--- src/rtl/snake_game_ctrl.sv ---
`default_nettype none
// ============================================================================
// Module      : snake_game_ctrl
// Description : Game sequencer for the VGA snake datapath. It turns frame
//               boundaries into single-cycle step strobes, buffers button
//               direction requests in a 2-entry queue and runs the
//               IDLE/RUN/PAUSED/DEAD game state machine.
// Ports       : clk50            - system clock
//               reset            - asynchronous active-high reset
//               vert_sync        - active-low vertical sync (synchronized here)
//               k0..k3           - active-low buttons: up, right, down, left
//               pause            - level pause request
//               collision        - 1-cycle pulse, head hit wall/body
//               food_eaten       - 1-cycle pulse, food consumed
//               step             - 1-cycle snake advance strobe
//               dir              - heading: 00 up, 01 right, 10 down, 11 left
//               game_state       - 00 IDLE, 01 RUN, 10 PAUSED, 11 DEAD
//               game_over        - high in DEAD
//               frames_per_step  - current step period in frames
// Revision    : 1.0 - initial release
// ============================================================================
module snake_game_ctrl #(
    parameter int FRAMES_PER_STEP_INIT = 8,
    parameter int FRAMES_PER_STEP_MIN  = 2,
    parameter int SPEEDUP_EVERY        = 4
) (
    input  logic       clk50,
    input  logic       reset,
    input  logic       vert_sync,
    input  logic       k0,
    input  logic       k1,
    input  logic       k2,
    input  logic       k3,
    input  logic       pause,
    input  logic       collision,
    input  logic       food_eaten,
    output logic       step,
    output logic [1:0] dir,
    output logic [1:0] game_state,
    output logic       game_over,
    output logic [3:0] frames_per_step
);

    localparam logic [3:0] c_fps_init   = 4'(FRAMES_PER_STEP_INIT);
    localparam logic [3:0] c_fps_min    = 4'(FRAMES_PER_STEP_MIN);
    localparam logic [3:0] c_food_limit = 4'(SPEEDUP_EVERY - 1);

    typedef enum logic [1:0] {
        ST_IDLE   = 2'b00,
        ST_RUN    = 2'b01,
        ST_PAUSED = 2'b10,
        ST_DEAD   = 2'b11
    } state_t;

    // ---------------- input conditioning ----------------
    logic [1:0] r_vs_sync;
    logic       r_vs_prev;
    logic [3:0] r_key_s1, r_key_s2, r_key_prev;
    logic [1:0] r_pause_sync;

    always_ff @(posedge clk50 or posedge reset) begin
        if (reset) begin
            r_vs_sync    <= 2'b11;
            r_vs_prev    <= 1'b1;
            r_key_s1     <= 4'hF;
            r_key_s2     <= 4'hF;
            r_key_prev   <= 4'hF;
            r_pause_sync <= 2'b00;
        end else begin
            r_vs_sync    <= {r_vs_sync[0], vert_sync};
            r_vs_prev    <= r_vs_sync[1];
            r_key_s1     <= {k3, k2, k1, k0};
            r_key_s2     <= r_key_s1;
            r_key_prev   <= r_key_s2;
            r_pause_sync <= {r_pause_sync[0], pause};
        end
    end

    logic       w_frame_edge;
    logic [3:0] w_press;
    logic       w_pause;
    logic       w_key_valid;
    logic [1:0] w_key_dir;

    assign w_frame_edge = r_vs_sync[1] & ~r_vs_prev;
    assign w_press      = r_key_prev & ~r_key_s2;
    assign w_pause      = r_pause_sync[1];

    // Button index equals its direction code; lowest index wins.
    always_comb begin
        w_key_valid = 1'b1;
        w_key_dir   = 2'd0;
        if      (w_press[0]) w_key_dir = 2'd0;
        else if (w_press[1]) w_key_dir = 2'd1;
        else if (w_press[2]) w_key_dir = 2'd2;
        else if (w_press[3]) w_key_dir = 2'd3;
        else                 w_key_valid = 1'b0;
    end

    // ---------------- game state ----------------
    state_t     r_state, w_state_nxt;
    logic       r_step, w_step_nxt;
    logic [1:0] r_dir, w_dir_nxt;
    logic       r_game_over, w_game_over_nxt;
    logic [3:0] r_fps, w_fps_nxt;
    logic [3:0] r_frame_cnt, w_frame_cnt_nxt;
    logic [3:0] r_food_cnt, w_food_cnt_nxt;
    logic [1:0] r_q0, r_q1, w_q0_nxt, w_q1_nxt;   // q0 is the head
    logic [1:0] r_q_cnt, w_q_cnt_nxt;

    logic       w_keys_open;
    logic       w_pop;
    logic [1:0] w_q0_p;
    logic [1:0] w_q_cnt_p;
    logic [1:0] w_ref;
    logic       w_accept;

    always_comb begin
        w_state_nxt     = r_state;
        w_step_nxt      = 1'b0;
        w_frame_cnt_nxt = r_frame_cnt;
        w_food_cnt_nxt  = r_food_cnt;
        w_fps_nxt       = r_fps;
        w_keys_open     = 1'b0;

        case (r_state)
            ST_IDLE: begin
                // Any press starts the game; it is queued only if it passes
                // the same heading filter used while running.
                w_keys_open = 1'b1;
                if (w_key_valid) w_state_nxt = ST_RUN;
            end
            ST_RUN: begin
                if (collision) begin
                    w_state_nxt = ST_DEAD;
                end else begin
                    if (food_eaten && (r_fps > c_fps_min)) begin
                        if (r_food_cnt >= c_food_limit) begin
                            w_food_cnt_nxt = 4'd0;
                            w_fps_nxt      = r_fps - 4'd1;
                        end else begin
                            w_food_cnt_nxt = r_food_cnt + 4'd1;
                        end
                    end
                    if (w_pause) begin
                        w_state_nxt = ST_PAUSED;
                    end else begin
                        w_keys_open = 1'b1;
                        if (w_frame_edge) begin
                            // >= keeps a speedup that lands mid-count from
                            // skipping past the terminal value.
                            if (r_frame_cnt >= r_fps - 4'd1) begin
                                w_step_nxt      = 1'b1;
                                w_frame_cnt_nxt = 4'd0;
                            end else begin
                                w_frame_cnt_nxt = r_frame_cnt + 4'd1;
                            end
                        end
                    end
                end
            end
            ST_PAUSED: begin
                if (!w_pause) w_state_nxt = ST_RUN;
            end
            default: ;  // DEAD: only reset leaves
        endcase

        // Pop happens before the new key is compared, so a full queue that
        // pops this cycle still has room for the press.
        w_pop     = w_step_nxt && (r_q_cnt != 2'd0);
        w_q0_p    = w_pop ? r_q1 : r_q0;
        w_q_cnt_p = r_q_cnt - {1'b0, w_pop};
        w_dir_nxt = w_pop ? r_q0 : r_dir;

        case (w_q_cnt_p)
            2'd0:    w_ref = w_dir_nxt;
            2'd1:    w_ref = w_q0_p;
            default: w_ref = r_q1;
        endcase

        w_accept = w_keys_open && w_key_valid && (w_q_cnt_p != 2'd2) &&
                   (w_key_dir != w_ref) && (w_key_dir != (w_ref ^ 2'b10));

        w_q0_nxt    = w_q0_p;
        w_q1_nxt    = r_q1;
        w_q_cnt_nxt = w_q_cnt_p;
        if (w_accept) begin
            if (w_q_cnt_p == 2'd0) w_q0_nxt = w_key_dir;
            else                   w_q1_nxt = w_key_dir;
            w_q_cnt_nxt = w_q_cnt_p + 2'd1;
        end

        w_game_over_nxt = (w_state_nxt == ST_DEAD);
    end

    always_ff @(posedge clk50 or posedge reset) begin
        if (reset) begin
            r_state     <= ST_IDLE;
            r_step      <= 1'b0;
            r_dir       <= 2'b01;
            r_game_over <= 1'b0;
            r_fps       <= c_fps_init;
            r_frame_cnt <= 4'd0;
            r_food_cnt  <= 4'd0;
            r_q0        <= 2'd0;
            r_q1        <= 2'd0;
            r_q_cnt     <= 2'd0;
        end else begin
            r_state     <= w_state_nxt;
            r_step      <= w_step_nxt;
            r_dir       <= w_dir_nxt;
            r_game_over <= w_game_over_nxt;
            r_fps       <= w_fps_nxt;
            r_frame_cnt <= w_frame_cnt_nxt;
            r_food_cnt  <= w_food_cnt_nxt;
            r_q0        <= w_q0_nxt;
            r_q1        <= w_q1_nxt;
            r_q_cnt     <= w_q_cnt_nxt;
        end
    end

    assign step            = r_step;
    assign dir             = r_dir;
    assign game_state      = r_state;
    assign game_over       = r_game_over;
    assign frames_per_step = r_fps;

endmodule
`default_nettype wire
--- config.mk ---
export PLATFORM = asap7
export DESIGN_NAME = snake_game_ctrl
export DESIGN_NICKNAME = d
export VERILOG_FILES = /design/src/rtl/snake_game_ctrl.sv
export SDC_FILE = /design/constraint.sdc
export NUM_CORES = 1
export LEC_CHECK = 0
export ABC_AREA = 0
export BUFFER_PORTS_ARGS = -buffer_cell BUFx4_ASAP7_75t_R
export CAP_MARGIN = 10
export CORE_ASPECT_RATIO = 2
export CORE_MARGIN = 1
export CORE_UTILIZATION = 60
export CORNER = WC
export DETAILED_ROUTE_END_ITERATION = 10
export PLACE_DENSITY = 0.82
export SKIP_LAST_GASP = 1
export SYNTH_ARGS = -nofsm -noshare
export SYNTH_HDL_FRONTEND = slang
export SYNTH_SLANG_ARGS = --single-unit
export TNS_END_PERCENT = 50
--- constraint.sdc ---
# times in ps, capacitances in fF
create_clock -name clk50 -period 1198 [get_ports clk50]
set_clock_uncertainty 5 [all_clocks]
set_input_delay 179.7 -clock clk50 [delete_from_list [all_inputs] [get_ports clk50]]
set_output_delay 179.7 -clock clk50 [all_outputs]
set_load 1 [all_outputs]
# [After elaboration in Yosys (flattened, before gate mapping)]
# Index checks and enable logic that the tools add are counted.
[totals] regBits=41 output_inout_bits=10 elab_cells=81
[classes] addsub=5 magnitude_cmp=3 eq_ne=7 muxes=29 n_bitwise=8 n_reduce_logical=13
[op_table] operator="$mux W2" count=13
[op_table] operator="$mux W1" count=11
[op_table] operator="$add A4 B1 Y4 const B" count=2
[op_table] operator="$mux W4" count=2
[op_table] operator="$reduce_and A4 Y1" count=2
[op_table] operator="$logic_and A1 B1 Y1" count=6
[op_table] operator="$pmux W2 S3" count=1
[op_table] operator="$not A1 Y1" count=5
[op_table] operator="$and A4 B4 Y4" count=1
[op_table] operator="$eq A2 B1 Y1 const B" count=2
[op_table] operator="$eq A2 B2 Y1 const B" count=2
[op_table] operator="$ge A4 B2 Y1 const B" count=1
[op_table] operator="$ge A4 B4 Y1" count=1
[op_table] operator="$gt A4 B2 Y1 const B" count=1
[op_table] operator="$logic_not A2 Y1" count=2
[op_table] operator="$ne A2 B2 Y1" count=2
[op_table] operator="$not A4 Y4" count=1
[op_table] operator="$pmux W2 S2" count=1
[op_table] operator="$sub A4 B1 Y4 const B" count=1
[op_table] operator="$reduce_and A3 Y1" count=1
[op_table] operator="$add A2 B1 Y2 const B" count=1
[op_table] operator="$ne A2 B2 Y1 const B" count=1
[op_table] operator="$pmux W1 S2" count=1
[op_table] operator="$reduce_and A2 Y1" count=1
[op_table] operator="3 further kinds" count=3

# [Longest topological paths before layout]
# Gate-level depths: netlist (run 1).
[logic_depth] word_depth=15 depth_mapped=10 depth_no_buf=8

# [Worst setup path before layout (run 1)]
# Ideal clock, no wire load.
[synth_timing] kind="input-to-reg" startpoint="input port collision" endpoint="register r_q_cnt[1]" setup_ps=32.5 t_arrival_ps=502.0 required_time_ps=1160.5 path_slack_ps=658.5 path_stages=9 n_path_buf=2 cell_sequence="OR3x1 -> BUFx2 -> OR2x4 -> OR2x6 -> AND2x4 -> INVx5 -> OR4x1 -> OA211x2 -> BUFx6f"
[synth_via] elab_chain_cells=10 elab_cells_between_ends=21
[synth_rtl] element="start: declaration" line_no="35" source="input logic collision,"
[synth_rtl] element="$mux W1 (*)" line_no="134" source="if (collision) begin"
[synth_rtl] element="$mux W1 (*)" line_no="126" source="case (r_state)"
[synth_rtl] element="net w_step_nxt" line_no="102" source="logic r_step, w_step_nxt;"
[synth_rtl] element="$logic_and A1 B1 Y1 (*)" line_no="170" source="w_pop = w_step_nxt && (r_q_cnt != 2'd0);"
[synth_rtl] element="$sub A2 B1 Y2" line_no="172" source="w_q_cnt_p = r_q_cnt - {1'b0, w_pop};"
[synth_rtl] element="$eq A2 B1 Y1 or $logic_not A2 Y1 (tied branches)" line_no="175" source="case (w_q_cnt_p)"
[synth_rtl] element="$pmux W2 S2" line_no="175"
[synth_rtl] element="$ne A2 B2 Y1 or $not A1 Y1 (tied branches)"
[synth_rtl] element="$logic_and A1 B1 Y1 or $ne A2 B2 Y1 (tied branches)" line_no="181, 182"
[synth_rtl] element="$logic_and A1 B1 Y1" line_no="182" source="(w_key_dir != w_ref) && (w_key_dir != (w_ref ^ 2'b10));"
[synth_rtl] element="$mux W2 (*)" line_no="187" source="if (w_accept) begin"
[synth_rtl] element="net w_q_cnt_nxt[1]" line_no="109" source="logic [1:0] r_q_cnt, w_q_cnt_nxt;"
[synth_rtl] element="end signal: assignment" line_no="218" source="r_q_cnt <= w_q_cnt_nxt;"
[synth_rtl] element="end: declaration" line_no="109"
# Mark *: on every way through the listed nets, which the timed path passes. The rest lies on a longest branch.
# A chain may end at the register's enable or synchronous reset.

# [Worst setup path after layout (run 1)]
[layout_timing] startpoint="register r_fps[0], in the netlist frames_per_step[0]" endpoint="register r_q1[0]"
[layout_via] elab_chain_cells=15 elab_cells_between_ends=23
[layout_rtl] element="start: declaration" line_no="105" source="logic [3:0] r_fps, w_fps_nxt;"
[layout_rtl] element="start signal: assignment" line_no="202" source="r_fps <= c_fps_init;"
[layout_rtl] element="start signal: assignment" line_no="213" source="r_fps <= w_fps_nxt;"
[layout_rtl] element="$sub A4 B1 Y4 (*)" line_no="152" source="if (r_frame_cnt >= r_fps - 4'd1) begin"
[layout_rtl] element="$ge A4 B4 Y1 (*)" line_no="152"
[layout_rtl] element="$mux W1 (*)" line_no="152"
[layout_rtl] element="$mux W1 (*)" line_no="149" source="if (w_frame_edge) begin"
[layout_rtl] element="$mux W1 (*)" line_no="145" source="if (w_pause) begin"
[layout_rtl] element="$mux W1 (*)" line_no="134"
[layout_rtl] element="$mux W1 (*)" line_no="126"
[layout_rtl] element="$logic_and A1 B1 Y1 (*)" line_no="170"
[layout_rtl] element="$sub A2 B1 Y2" line_no="172"
[layout_rtl] element="$eq A2 B1 Y1 or $logic_not A2 Y1 (tied branches)" line_no="175, 188"
[layout_rtl] element="$pmux W2 S2" line_no="175"
[layout_rtl] element="$ne A2 B2 Y1 or $not A1 Y1 (tied branches)"
[layout_rtl] element="$logic_and A1 B1 Y1 or $ne A2 B2 Y1 (tied branches)" line_no="181, 182"
[layout_rtl] element="$logic_and A1 B1 Y1" line_no="182"
[layout_rtl] element="$reduce_and A2 Y1 (no line) (*)"
[layout_rtl] element="end signal: assignment" line_no="217" source="r_q1 <= w_q1_nxt;"
[layout_rtl] element="end: declaration" line_no="108" source="logic [1:0] r_q0, r_q1, w_q0_nxt, w_q1_nxt;"
# Mark *: on every way between the ends. The rest lies on a longest branch, timed or not.

==> results of run 1 <==
-- power breakdown --
part	total, uW	switching, uW	internal [uW]
Combinational	8.14	4.04	3.86
Sequential	27.5	1.91	25.5
Clock	16.9	10.5	6.38
Total	52.5	16.5	35.7
-- stage by stage --
step / std cells / util (%) / cell area (um2) / worst slack, ps / power [uW]
3_3_place_gp: 314 / 73.0 / 34.8 / 623 / 36.1
3_5_place_dp: 314 / 73.0 / 34.8 / 617 / 36.3
6_report: 322 / 74.5 / 35.6 / 660 / 52.5
4_1_cts: 322 / 74.5 / 35.6 / 661 / 52.6
5_1_grt: 322 / 74.5 / 35.6 / 651 / 54.0
2_1_floorplan: 225 / - / 31.0 / 659 / 34.3
-- synthesized netlist by cell type (all sizes together) --
cell       instances  area (um2)
DFFASRHQN         39        14.8
INV               34        1.62
AND2              16        1.46
AND3               9       0.904
OA21               9       0.919
NAND2              8       0.700
OA211              8       0.933
OR3                8       0.700
AO221              6       0.919
XNOR2              6       0.977
AO21               5       0.452
NAND3              4       0.642
OR2                4       0.496
AOI21              3       0.350
BUF                3       0.292
NOR2               3       0.262
OAI22              3       0.437
OR5                3       0.350
XOR2               3       0.481
AO22               2       0.277
AO32               2       0.233
OAI21              2       0.233
OR4                2       0.204
AO211              1       0.233
AOI22              1       0.146
NOR3               1       0.160
OA22               1       0.146
TIEHI              1      0.0437
-- critical path, stage by stage (launching register included) --
cell and delay, ps:
DFFASRHQNx1 140, INVx3 28, OA211x2 53, OR5x1 94
OA211x2 66, OR3x1 60, NAND3x1 34, AO22x2 35
-- registers in the layout, indices dropped and copies added, names as in the netlist --
| signal | cells |
|---|---|
| dir | 2 |
| frames_per_step | 4 |
| r_vs_sync | 2 |
| game_over | 1 |
| r_q1 | 2 |
| r_q0 | 2 |
| game_state | 2 |
| r_key_s2 | 4 |
| r_pause_sync | 2 |
| r_food_cnt | 2 |
| r_key_prev | 4 |
| r_q_cnt | 2 |
| r_vs_prev | 1 |
| r_key_s1 | 4 |
| step | 1 |
| r_frame_cnt | 4 |
-- cell families (layout without fill, tap and decap cells) --
logic type,after synthesis,count (layout)
xor+xnor,9,9
other cells,1,39
flops,39,39
buf+inv,37,62
compound gates,43,43
simple gates,58,58
-- worst min path at each step --
stage,from,cells after the start,end
floorplan,r_key_s1[0],1,r_key_s2[0]
global route,r_vs_sync[1],1,r_vs_prev
detailed placement,r_key_s1[3],1,r_key_s2[3]
global placement,r_key_s1[3],1,r_key_s2[3]
CTS,r_vs_sync[1],1,r_vs_prev
finish,r_vs_sync[1],1,r_vs_prev
-- area by class of cell --
| class | instances | area, um2 |
|---|---|---|
| Tie cell | 39 | 1.71 |
| Sequential cell | 39 | 14.8 |
| Clock inverter | 2 | 0.190 |
| Multi-Input combinational cell | 110 | 12.6 |
| Inverter | 34 | 1.63 |
| Tap cell | 72 | 2.10 |
| Timing Repair Buffer | 20 | 2.01 |
| Clock buffer | 6 | 0.539 |
| Fill cell | 240 | 12.2 |
-- metal layers --
layer  global-route usage [%]  share of wire [%]  vias to the layer above
M2                       11.6                 28                     1086
M3                       19.6                 62                       74
M1                          -                  -                      716
M6                          0                  0                        0
M7                          0                  0                        -
M4                       2.14                5.3                       18
M5                       3.58                4.1                        0
==> summary.md, run 1 <==
| Metric | Value |
|---|---|
| First-pass GRT wire length | 812 um |
| FF+latch count, synth | 39 |
| Setup crit start | frames_per_step[0] |
| Antenna Cells | 0 |
| Most frequent cells in the layout | DFFASRHQNx1 (39), TIEHIx1 (39), INVx1 (29) |
| Share of layout cells above drive strength 1 | 34.4% |
| Dpl hpwl | around 400 um |
| Vias in the first global route | 1,892 |
| Largest family of logic cells by synthesized area | simple AND/OR/NAND/NOR gates |
| Vias per cell | 5.88 |
| Pre-Repair DR Iteration Count | 2 |
| Clk sinks | 39 |
| Final hold violation count | 0 |
| Worst path required time | 1250 ps |
| R2r setup slk | 660 ps |
| Fin crit period | 538 ps |
| Sequential fraction of the synthesis area | 50.4% |
| YS warnings | 1 |
| Area growth syn-to-layout | 21.2% |
| Critical path fanouts, max | 7 |
| Pin count of the biggest net entering global routing | 27 |
| GPL Wtd Cong | 0.518 |
| PortBufs | 19 |
| WP data arrival | 590 ps |
| Worst Max-Slew Pin Slew | 203 ps |
| DIE AREA | a little over 80 um2 |
| HP Class | reg -> reg |
| CTS Hold Bufs | 0 |
| Num CTS Buffers | 5 |
| DIE HEIGHT | 11.9 um |
| Outcome | finished, final reports clean |
| Simple-gate area share of the yosys netlist | 20.0% |
| CTS tree | done |
| Initial Utilization | 61.4% |
| Max_cap viols | 0 |
| Post-Syn Area per Cell | 0.157 um2 |
| Xor/xnor share of the synthesized area | 4.97% |
| Max clock buf depth | 2 |
| Final period util | 44.9% |
| Critical Path Source Type | flip-flop |
| R2r endpoint | r_q1[0] |
| Reg2reg start | frames_per_step[0] |
| Remaining antenna violation count | 0 |
| DRC violations left | 0 |
| GRT Util Overall | 7.72% |
| Setup violations, final | 0 |
| Placeable core region | 47.8 um2 |
| Gate Count Post-Synth | 187 |
| DR vias | 1,894 |
| M2 WL | 136 um |
| Kind of critical path | reg -> reg |
| Root buffer cell | BUFx2 |
| # nets final | 259 |
| Post-CTS setup buffer count | 0 |
| Clock slew at reported path FFs | 61 ps |
| Die width | 6.95 um |
| Fmax | approximately 1900 MHz |
| Static leakage | 0.359 uW |
| Total wire length | 487 um |
| H-tree depth | 2 |
| Compound-cell area share of the yosys netlist | 18.0% |
| Mapped Area | 29.4 um2 |
| Power density over the cells | 1480 nW/um2 |
| Sum of negative setup slack | 0 ps |
| RSZ-0062 raised after global routing | false |
| Post-synth cell types | 40 |
| VDD IR-drop max | 0.786 mV |
| Clock Latency Late Sink | between 80 and 90 ps |
| Worst reg2reg path depth | 7 |
| Adder-cell share of the synthesized area | 0% |
| Worst slew margin | around 37% |
| Drt wl/cell | 1.51 um |
| IO Count | 20 |
| Slew Viols, Final | 0 |
| Rows | 36 |
| CP Capture Type | flip-flop |
| GRT overflow | 0 |
| WHS | about 58 ps |
| Initial DRC Count | 39 |
| Routed wl M3 | 304 um |
| PostCTS Resize Cnt | 0 |
| WL M4 | 26 um |
| CP endpoint | r_q1[0] |
Note: power is estimated with default switching activity, not from simulation.
==> run 2: changes to the inputs <==
--- a/config.mk
+++ b/config.mk
@@ -10,10 +10,10 @@
 export CAP_MARGIN = 10
 export CORE_ASPECT_RATIO = 2
 export CORE_MARGIN = 1
-export CORE_UTILIZATION = 60
+export CORE_UTILIZATION = 53
 export CORNER = WC
 export DETAILED_ROUTE_END_ITERATION = 10
-export PLACE_DENSITY = 0.82
+export PLACE_DENSITY = 0.77
 export SKIP_LAST_GASP = 1
 export SYNTH_ARGS = -nofsm -noshare
 export SYNTH_HDL_FRONTEND = slang
==> constraint.sdc (replaced) <==
# times in ps, capacitances in fF
create_clock -name clk50 -period 470 [get_ports clk50]
set_clock_uncertainty 5 [all_clocks]
set_input_delay 70.5 -clock clk50 [delete_from_list [all_inputs] [get_ports clk50]]
set_output_delay 70.5 -clock clk50 [all_outputs]
set_load 1 [all_outputs]
==> run 2 against run 1 <==
Against the previous run:
- the flow now finishes with violations (negative setup slack)
- final cell count rose by 14%
- setup slack worse by 680 ps
- sequential power is 150% higher
- via count increased by 5.9%
- first-iteration DRC count grew 59%
- combinational power grew to 3.4 times the previous value
- sequential share of layout area decreased by 3.6 points
- critical path depth up 1
- largest cell class unchanged
==> summary.md, run 2 (synthesized netlist as in run 1, its figures left out) <==
| Metric | Value |
|---|---|
| Outcome | complete, but fails checks |
| Violated checks | negative setup slack |
| Final hold violation count | 0 |
| Antenna Cells | 0 |
| Fin area | 39.0 um2 |
| Root buffer cell | BUFx2 |
| CP Cell Sequence | AND3x4 > XNOR2x1 > AO211x2 > AO21x2 > AND2x4 > INVx5 > OR4x1 > OA211x2 |
| Clock slew at reported path FFs | 56 ps |
| H-tree depth | 2 |
| Clock Latency Late Sink | between 80 and 90 ps |
| Vias per cell | between 5 and 6 |
| Most frequent cells in the layout | BUFx2 (39), DFFASRHQNx1 (39), TIEHIx1 (39) |
| Slew Viols, Final | 0 |
| Die width | approximately 7.3 um |
| Area growth syn-to-layout | 32.8% |
| Final period util | 105% |
| Fmax | 2040 MHz |
| Worst path required time | 543 ps |
| Final core occ | 73.3% |
| Pin count of the biggest net entering global routing | 33 |
| Placeable core region | 53.2 um2 |
| M2 WL | between 100 and 150 um |
| IO Count | 20 |
| VDD IR-drop max | 2.81 mV |
| Vias in the first global route | 2,041 |
| First-pass GRT wire length | 877 um |
| Pre-Repair DR Iteration Count | 2 |
| Max_cap viols | 0 |
| Share of layout cells above drive strength 1 | 43.8% |
| Critical Path Source Type | flip-flop |
| Critical path fanouts, max | 8 |
| Routed wl M3 | between 300 and 400 um |
| GRT overflow | 0 |
| Setup slack after layout | -21.3 ps |
| WP data arrival | ~560 ps |
| PortBufs | 19 |
| Fin crit period | 491 ps |
| Worst Max-Slew Pin Slew | between 200 and 250 ps |
| GRT Util Overall | slightly below 8% |
| HP Class | in -> reg |
| Dpl hpwl | 406 um |
| Kind of critical path | reg -> reg |
| CP Capture Type | flip-flop |
| Setup violations, final | 11 |
| Slowest cell on the critical path | DFFASRHQNx1 |
| Num CTS Buffers | 5 |
| DRC violations left | 0 |
| Static leakage | approximately 0.43 uW |
| Power density over the cells | 3550 nW/um2 |
| WL M4 | 34 um |
| Cells after DPL | approximately 350 |
| Fillers | 292 |
| Drt wl/cell | approximately 1.4 um |
| Rows | 38 |
| GPL Wtd Cong | 0.533 |
| Clk sinks | 39 |
| # nets final | 302 |
| Total wire length | 513 um |
| Initial DRC Count | 62 |
| Peak per-stage delay on the critical path | 126 ps |
| Design Power | 138 uW |
| Final std cells w/o fill | approximately 370 |
| Sum of negative setup slack | -132 ps |
| DIE AREA | around 90 um2 |
| Cell area after placement | approximately 38 um2 |
| Max clock buf depth | 2 |
| CTS tree | done |
| Initial Utilization | 55.2% |
| DIE HEIGHT | 12.5 um |
| RSZ-0062 raised after global routing | true |
| DR vias | 2,006 |
| Worst slew margin | a little over a fifth |
| Remaining antenna violation count | 0 |
-- run 2: area by class of cell --
type / instances / area, um2 / area share, %
clock buffer: 6 / 0.569 / 1.46
clock inverter: 1 / 0.102 / 0.262
sequential: 39 / 14.8 / 37.9
tie: 39 / 1.71 / 4.38
tap: 76 / 2.22 / 5.69
inverter: 34 / 1.63 / 4.19
timing repair buffer: 63 / 5.35 / 13.7
multi-input combinational: 110 / 12.6 / 32.4
-- run 2: worst paths after layout --
check	startpoint	end	slack, ps	cells after the start
min	k3	r_key_s1[3]	14	2
max	frames_per_step[2]	r_q_cnt[1]	-21	8
min reg2reg	r_vs_sync[0]	r_vs_sync[1]	54	1
max in group asynchronous	reset	r_q_cnt[0]	272	3
min in group asynchronous	reset	game_over	48	2
max reg2reg	frames_per_step[2]	r_q_cnt[1]	-21	8
-- run 2: worst max-delay path: cells and delay by family (launching register included) --
family	cells	cell delay [ps]
AOI/OAI and AO/OA	3	146
buffers and inverters	1	15
and+or+nand+nor	3	153
xor gates and xnor gates	1	41
DFF	1	126
-- run 2: timing repair --
action,4_1_cts,5_1_grt
setup endpoints to repair,9,13
hold endpoints to repair,6,0
pin swaps,7,2
setup buffers,3,0
gates resized for setup,2,2
hold buffers,6,0
-- run 2: per-layer routing --
metal | track usage (%) | share of wire [%] | vias up
M5 | 2.79 | 2.9 | 0
M7 | 0 | 0 | -
M2 | 12.6 | 27 | 1117
M4 | 2.50 | 6.6 | 16
M3 | 19.2 | 63 | 72
M1 | - | - | 801
M6 | 0 | 0 | 0
-- run 2: report_power, final --
group | internal (uW) | switching (uW)
logic | 14.5 | 13.0
clock network | 16.7 | 25.0
registers | 64.9 | 3.64
-- run 2: metrics by stage --
stage / hold slack (ps) / worst slack (ps)
2_1_floorplan: 46.6 / -47.1
3_3_place_gp: 62.4 / -14.1
3_5_place_dp: 63.5 / -19.2
4_1_cts: 11.9 / -20.1
5_1_grt: 6.38 / -31.7
6_report: 14.4 / -21.3
==> run 3: changes to the inputs <==
--- a/config.mk
+++ b/config.mk
@@ -13,7 +13,7 @@
 export CORE_UTILIZATION = 53
 export CORNER = WC
 export DETAILED_ROUTE_END_ITERATION = 10
-export PLACE_DENSITY = 0.77
+export PLACE_DENSITY_LB_ADDON = 0.15
 export SKIP_LAST_GASP = 1
 export SYNTH_ARGS = -nofsm -noshare
 export SYNTH_HDL_FRONTEND = slang
==> run 3 against run 2 <==
Against the previous run:
- the run still ends with negative setup slack unresolved
- routed wire length increased by 0.39%
- die area unchanged
- maximum frequency decreased by 0.84%
- via count increased by 2.4%
- first-iteration DRC count increased by 1.6%
- worst hold slack improved by 18 ps
- combinational power decreased by 3%
- largest cell class unchanged
- largest power group unchanged
==> summary.md, run 3 (synthesized netlist as in run 1, its figures left out) <==
| Metric | Value |
|---|---|
| Outcome | complete, but fails checks |
| Violated checks | negative setup slack |
| Final period util | 105% |
| Setup slack after layout | -25.5 ps |
| Vias per cell | 5.47 |
| Final hold violation count | 0 |
| H-tree depth | 2 |
| Area growth syn-to-layout | 34.8% |
| Peak per-stage delay on the critical path | 122 ps |
| Slew Viols, Final | 0 |
| Most common cell after layout, fill and taps aside | BUFx2 |
| CTS tree | done |
| Pre-Repair DR Iteration Count | 3 |
| Clock slew at reported path FFs | approximately 63 ps |
| Initial DRC Count | 63 |
| DRC violations left | 0 |
| PortBufs | 19 |
| Drt wl/cell | around 1.4 um |
| Die width | slightly above 7 um |
| # nets final | 309 |
| HP Class | in -> reg |
| WHS | ~32 ps |
| Fillers | 279 |
| WP data arrival | between 500 and 600 ps |
| Cell area after placement | 37.6 um2 |
| Fin crit period | 495 ps |
| Static leakage | 0.436 uW |
| Most frequent cells in the layout | BUFx2 (49), DFFASRHQNx1 (39), TIEHIx1 (39) |
| Critical path fanouts, max | 4 |
| Fin area | ~40 um2 |
| Setup violations, final | 9 |
| Kind of critical path | reg -> reg |
| Max_cap viols | 0 |
| GRT overflow | 0 |
| CP Cell Sequence | BUFx3 > OA21x2 > OR5x1 > BUFx2 > AO221x2 > NAND2x1 > AO32x1 > AO22x1 |
| Total wire length | a little over 500 um |
| Sum of negative setup slack | -146 ps |
| Rows | 38 |
| Share of layout cells above drive strength 1 | a little under half |
| Vias in the first global route | 2,017 |
| DIE AREA | 90.9 um2 |
| DIE HEIGHT | between 10 and 15 um |
| Fmax | 2020 MHz |
| First-pass GRT wire length | ~860 um |
| Dpl hpwl | 402 um |
| Slowest cell on the critical path | DFFASRHQNx1 |
| DR vias | 2,055 |
| Initial Utilization | ~55% |
| Placeable core region | around 53 um2 |
| Clock Latency Late Sink | 85 ps |
| Num CTS Buffers | 5 |
| Clk sinks | 39 |
| CP Capture Type | flip-flop |
| IO Count | 20 |
| Critical Path Source Type | flip-flop |
| Pin count of the biggest net entering global routing | 30 |
| Max clock buf depth | 2 |
| Antenna Cells | 0 |
| Root buffer cell | BUFx2 |
| Worst path required time | 532 ps |
| GRT Util Overall | 7.61% |
| Remaining antenna violation count | 0 |
| RSZ-0062 raised after global routing | true |
| Worst Max-Slew Pin Slew | 226 ps |
| VDD IR-drop max | 3.24 mV |
| Power density over the cells | ~3400 nW/um2 |
| GPL Wtd Cong | 0.542 |
| Worst slew margin | 29.3% |
==> run 3: cell count changes in the layout (fill, tap and decap cells not counted) <==
cell          before  now
INVx3              2    3
BUFx3              9    7
CKINVDCx5p33       0    1
INVx4              0    1
INVx5              2    1
BUFx6f             1    0
BUFx2             39   49
BUFx10             1    0
==> run 3: critical path: cells and delay by family, from the launching register on <==
family	cells	cell delay, ps
buf+inv	2	83
simple gates	2	107
flops	1	122
compound gates	4	160
==> run 3: worst paths after layout <==
check	start	endpoint	slack [ps]	cells after the start
setup / recovery	r_frame_cnt[1]	r_q0[0]	-25	8
hold / removal	vert_sync	r_vs_sync[0]	32	3
setup reg to reg	r_frame_cnt[1]	r_q0[0]	-25	8
hold reg to reg	r_pause_sync[0]	r_pause_sync[1]	60	1
max in group asynchronous	reset	step	285	3
min in group asynchronous	reset	r_pause_sync[0]	35	2
==> run 3: what timing repair did <==
| item | in CTS | in global routing |
|---|---|---|
| setup buffers | 1 | 1 |
| hold endpoints to repair | 6 | 6 |
| cloned | 0 | 0 |
| pin swaps | 7 | 3 |
| hold buffers | 6 | 6 |
| resized for setup | 2 | 2 |
| endpoints found under the setup margin | 9 | 14 |
==> run 3: report_power, final <==
group / leakage, uW / switching [uW] / internal [uW]
clock: 0.00908 / 28.5 / 11.7
sequential: 0.0985 / 3.63 / 64.9
combinational: 0.329 / 12.9 / 13.9
total: 0.436 / 45.0 / 90.4
==> run 3: final cells by class <==
class	count	area [um2]	area share [%]
Sequential cell	39	14.8	37.4
Multi-Input combinational cell	110	12.6	31.9
Timing Repair Buffer	70	5.76	14.6
Tap cell	76	2.22	5.60
Tie cell	39	1.71	4.31
Inverter	34	1.63	4.13
Clock inverter	3	0.481	1.22
Clock buffer	5	0.365	0.921
==> run 3: metal layers <==
metal | vias up | wire [um] | GRT usage [%]
M3 | 75 | 313 | 18.1
M5 | 0 | 19 | 3.30
M7 | - | 0 | 0
M4 | 15 | 26 | 2.31
M6 | 0 | 0 | 0
M1 | 816 | - | -
M2 | 1149 | 156 | 12.8
==> run 3: metrics by stage <==
step	power [uW]	utilization [%]	setup WS, ps	cells
floorplan	86.9	-	-47.1	225
global placement	94.9	70.8	-15.4	354
detailed placement	95.4	70.8	-20.5	354
CTS	135	73.4	-20.4	369
global route	141	74.4	-39.2	376
finish	136	74.4	-25.5	376
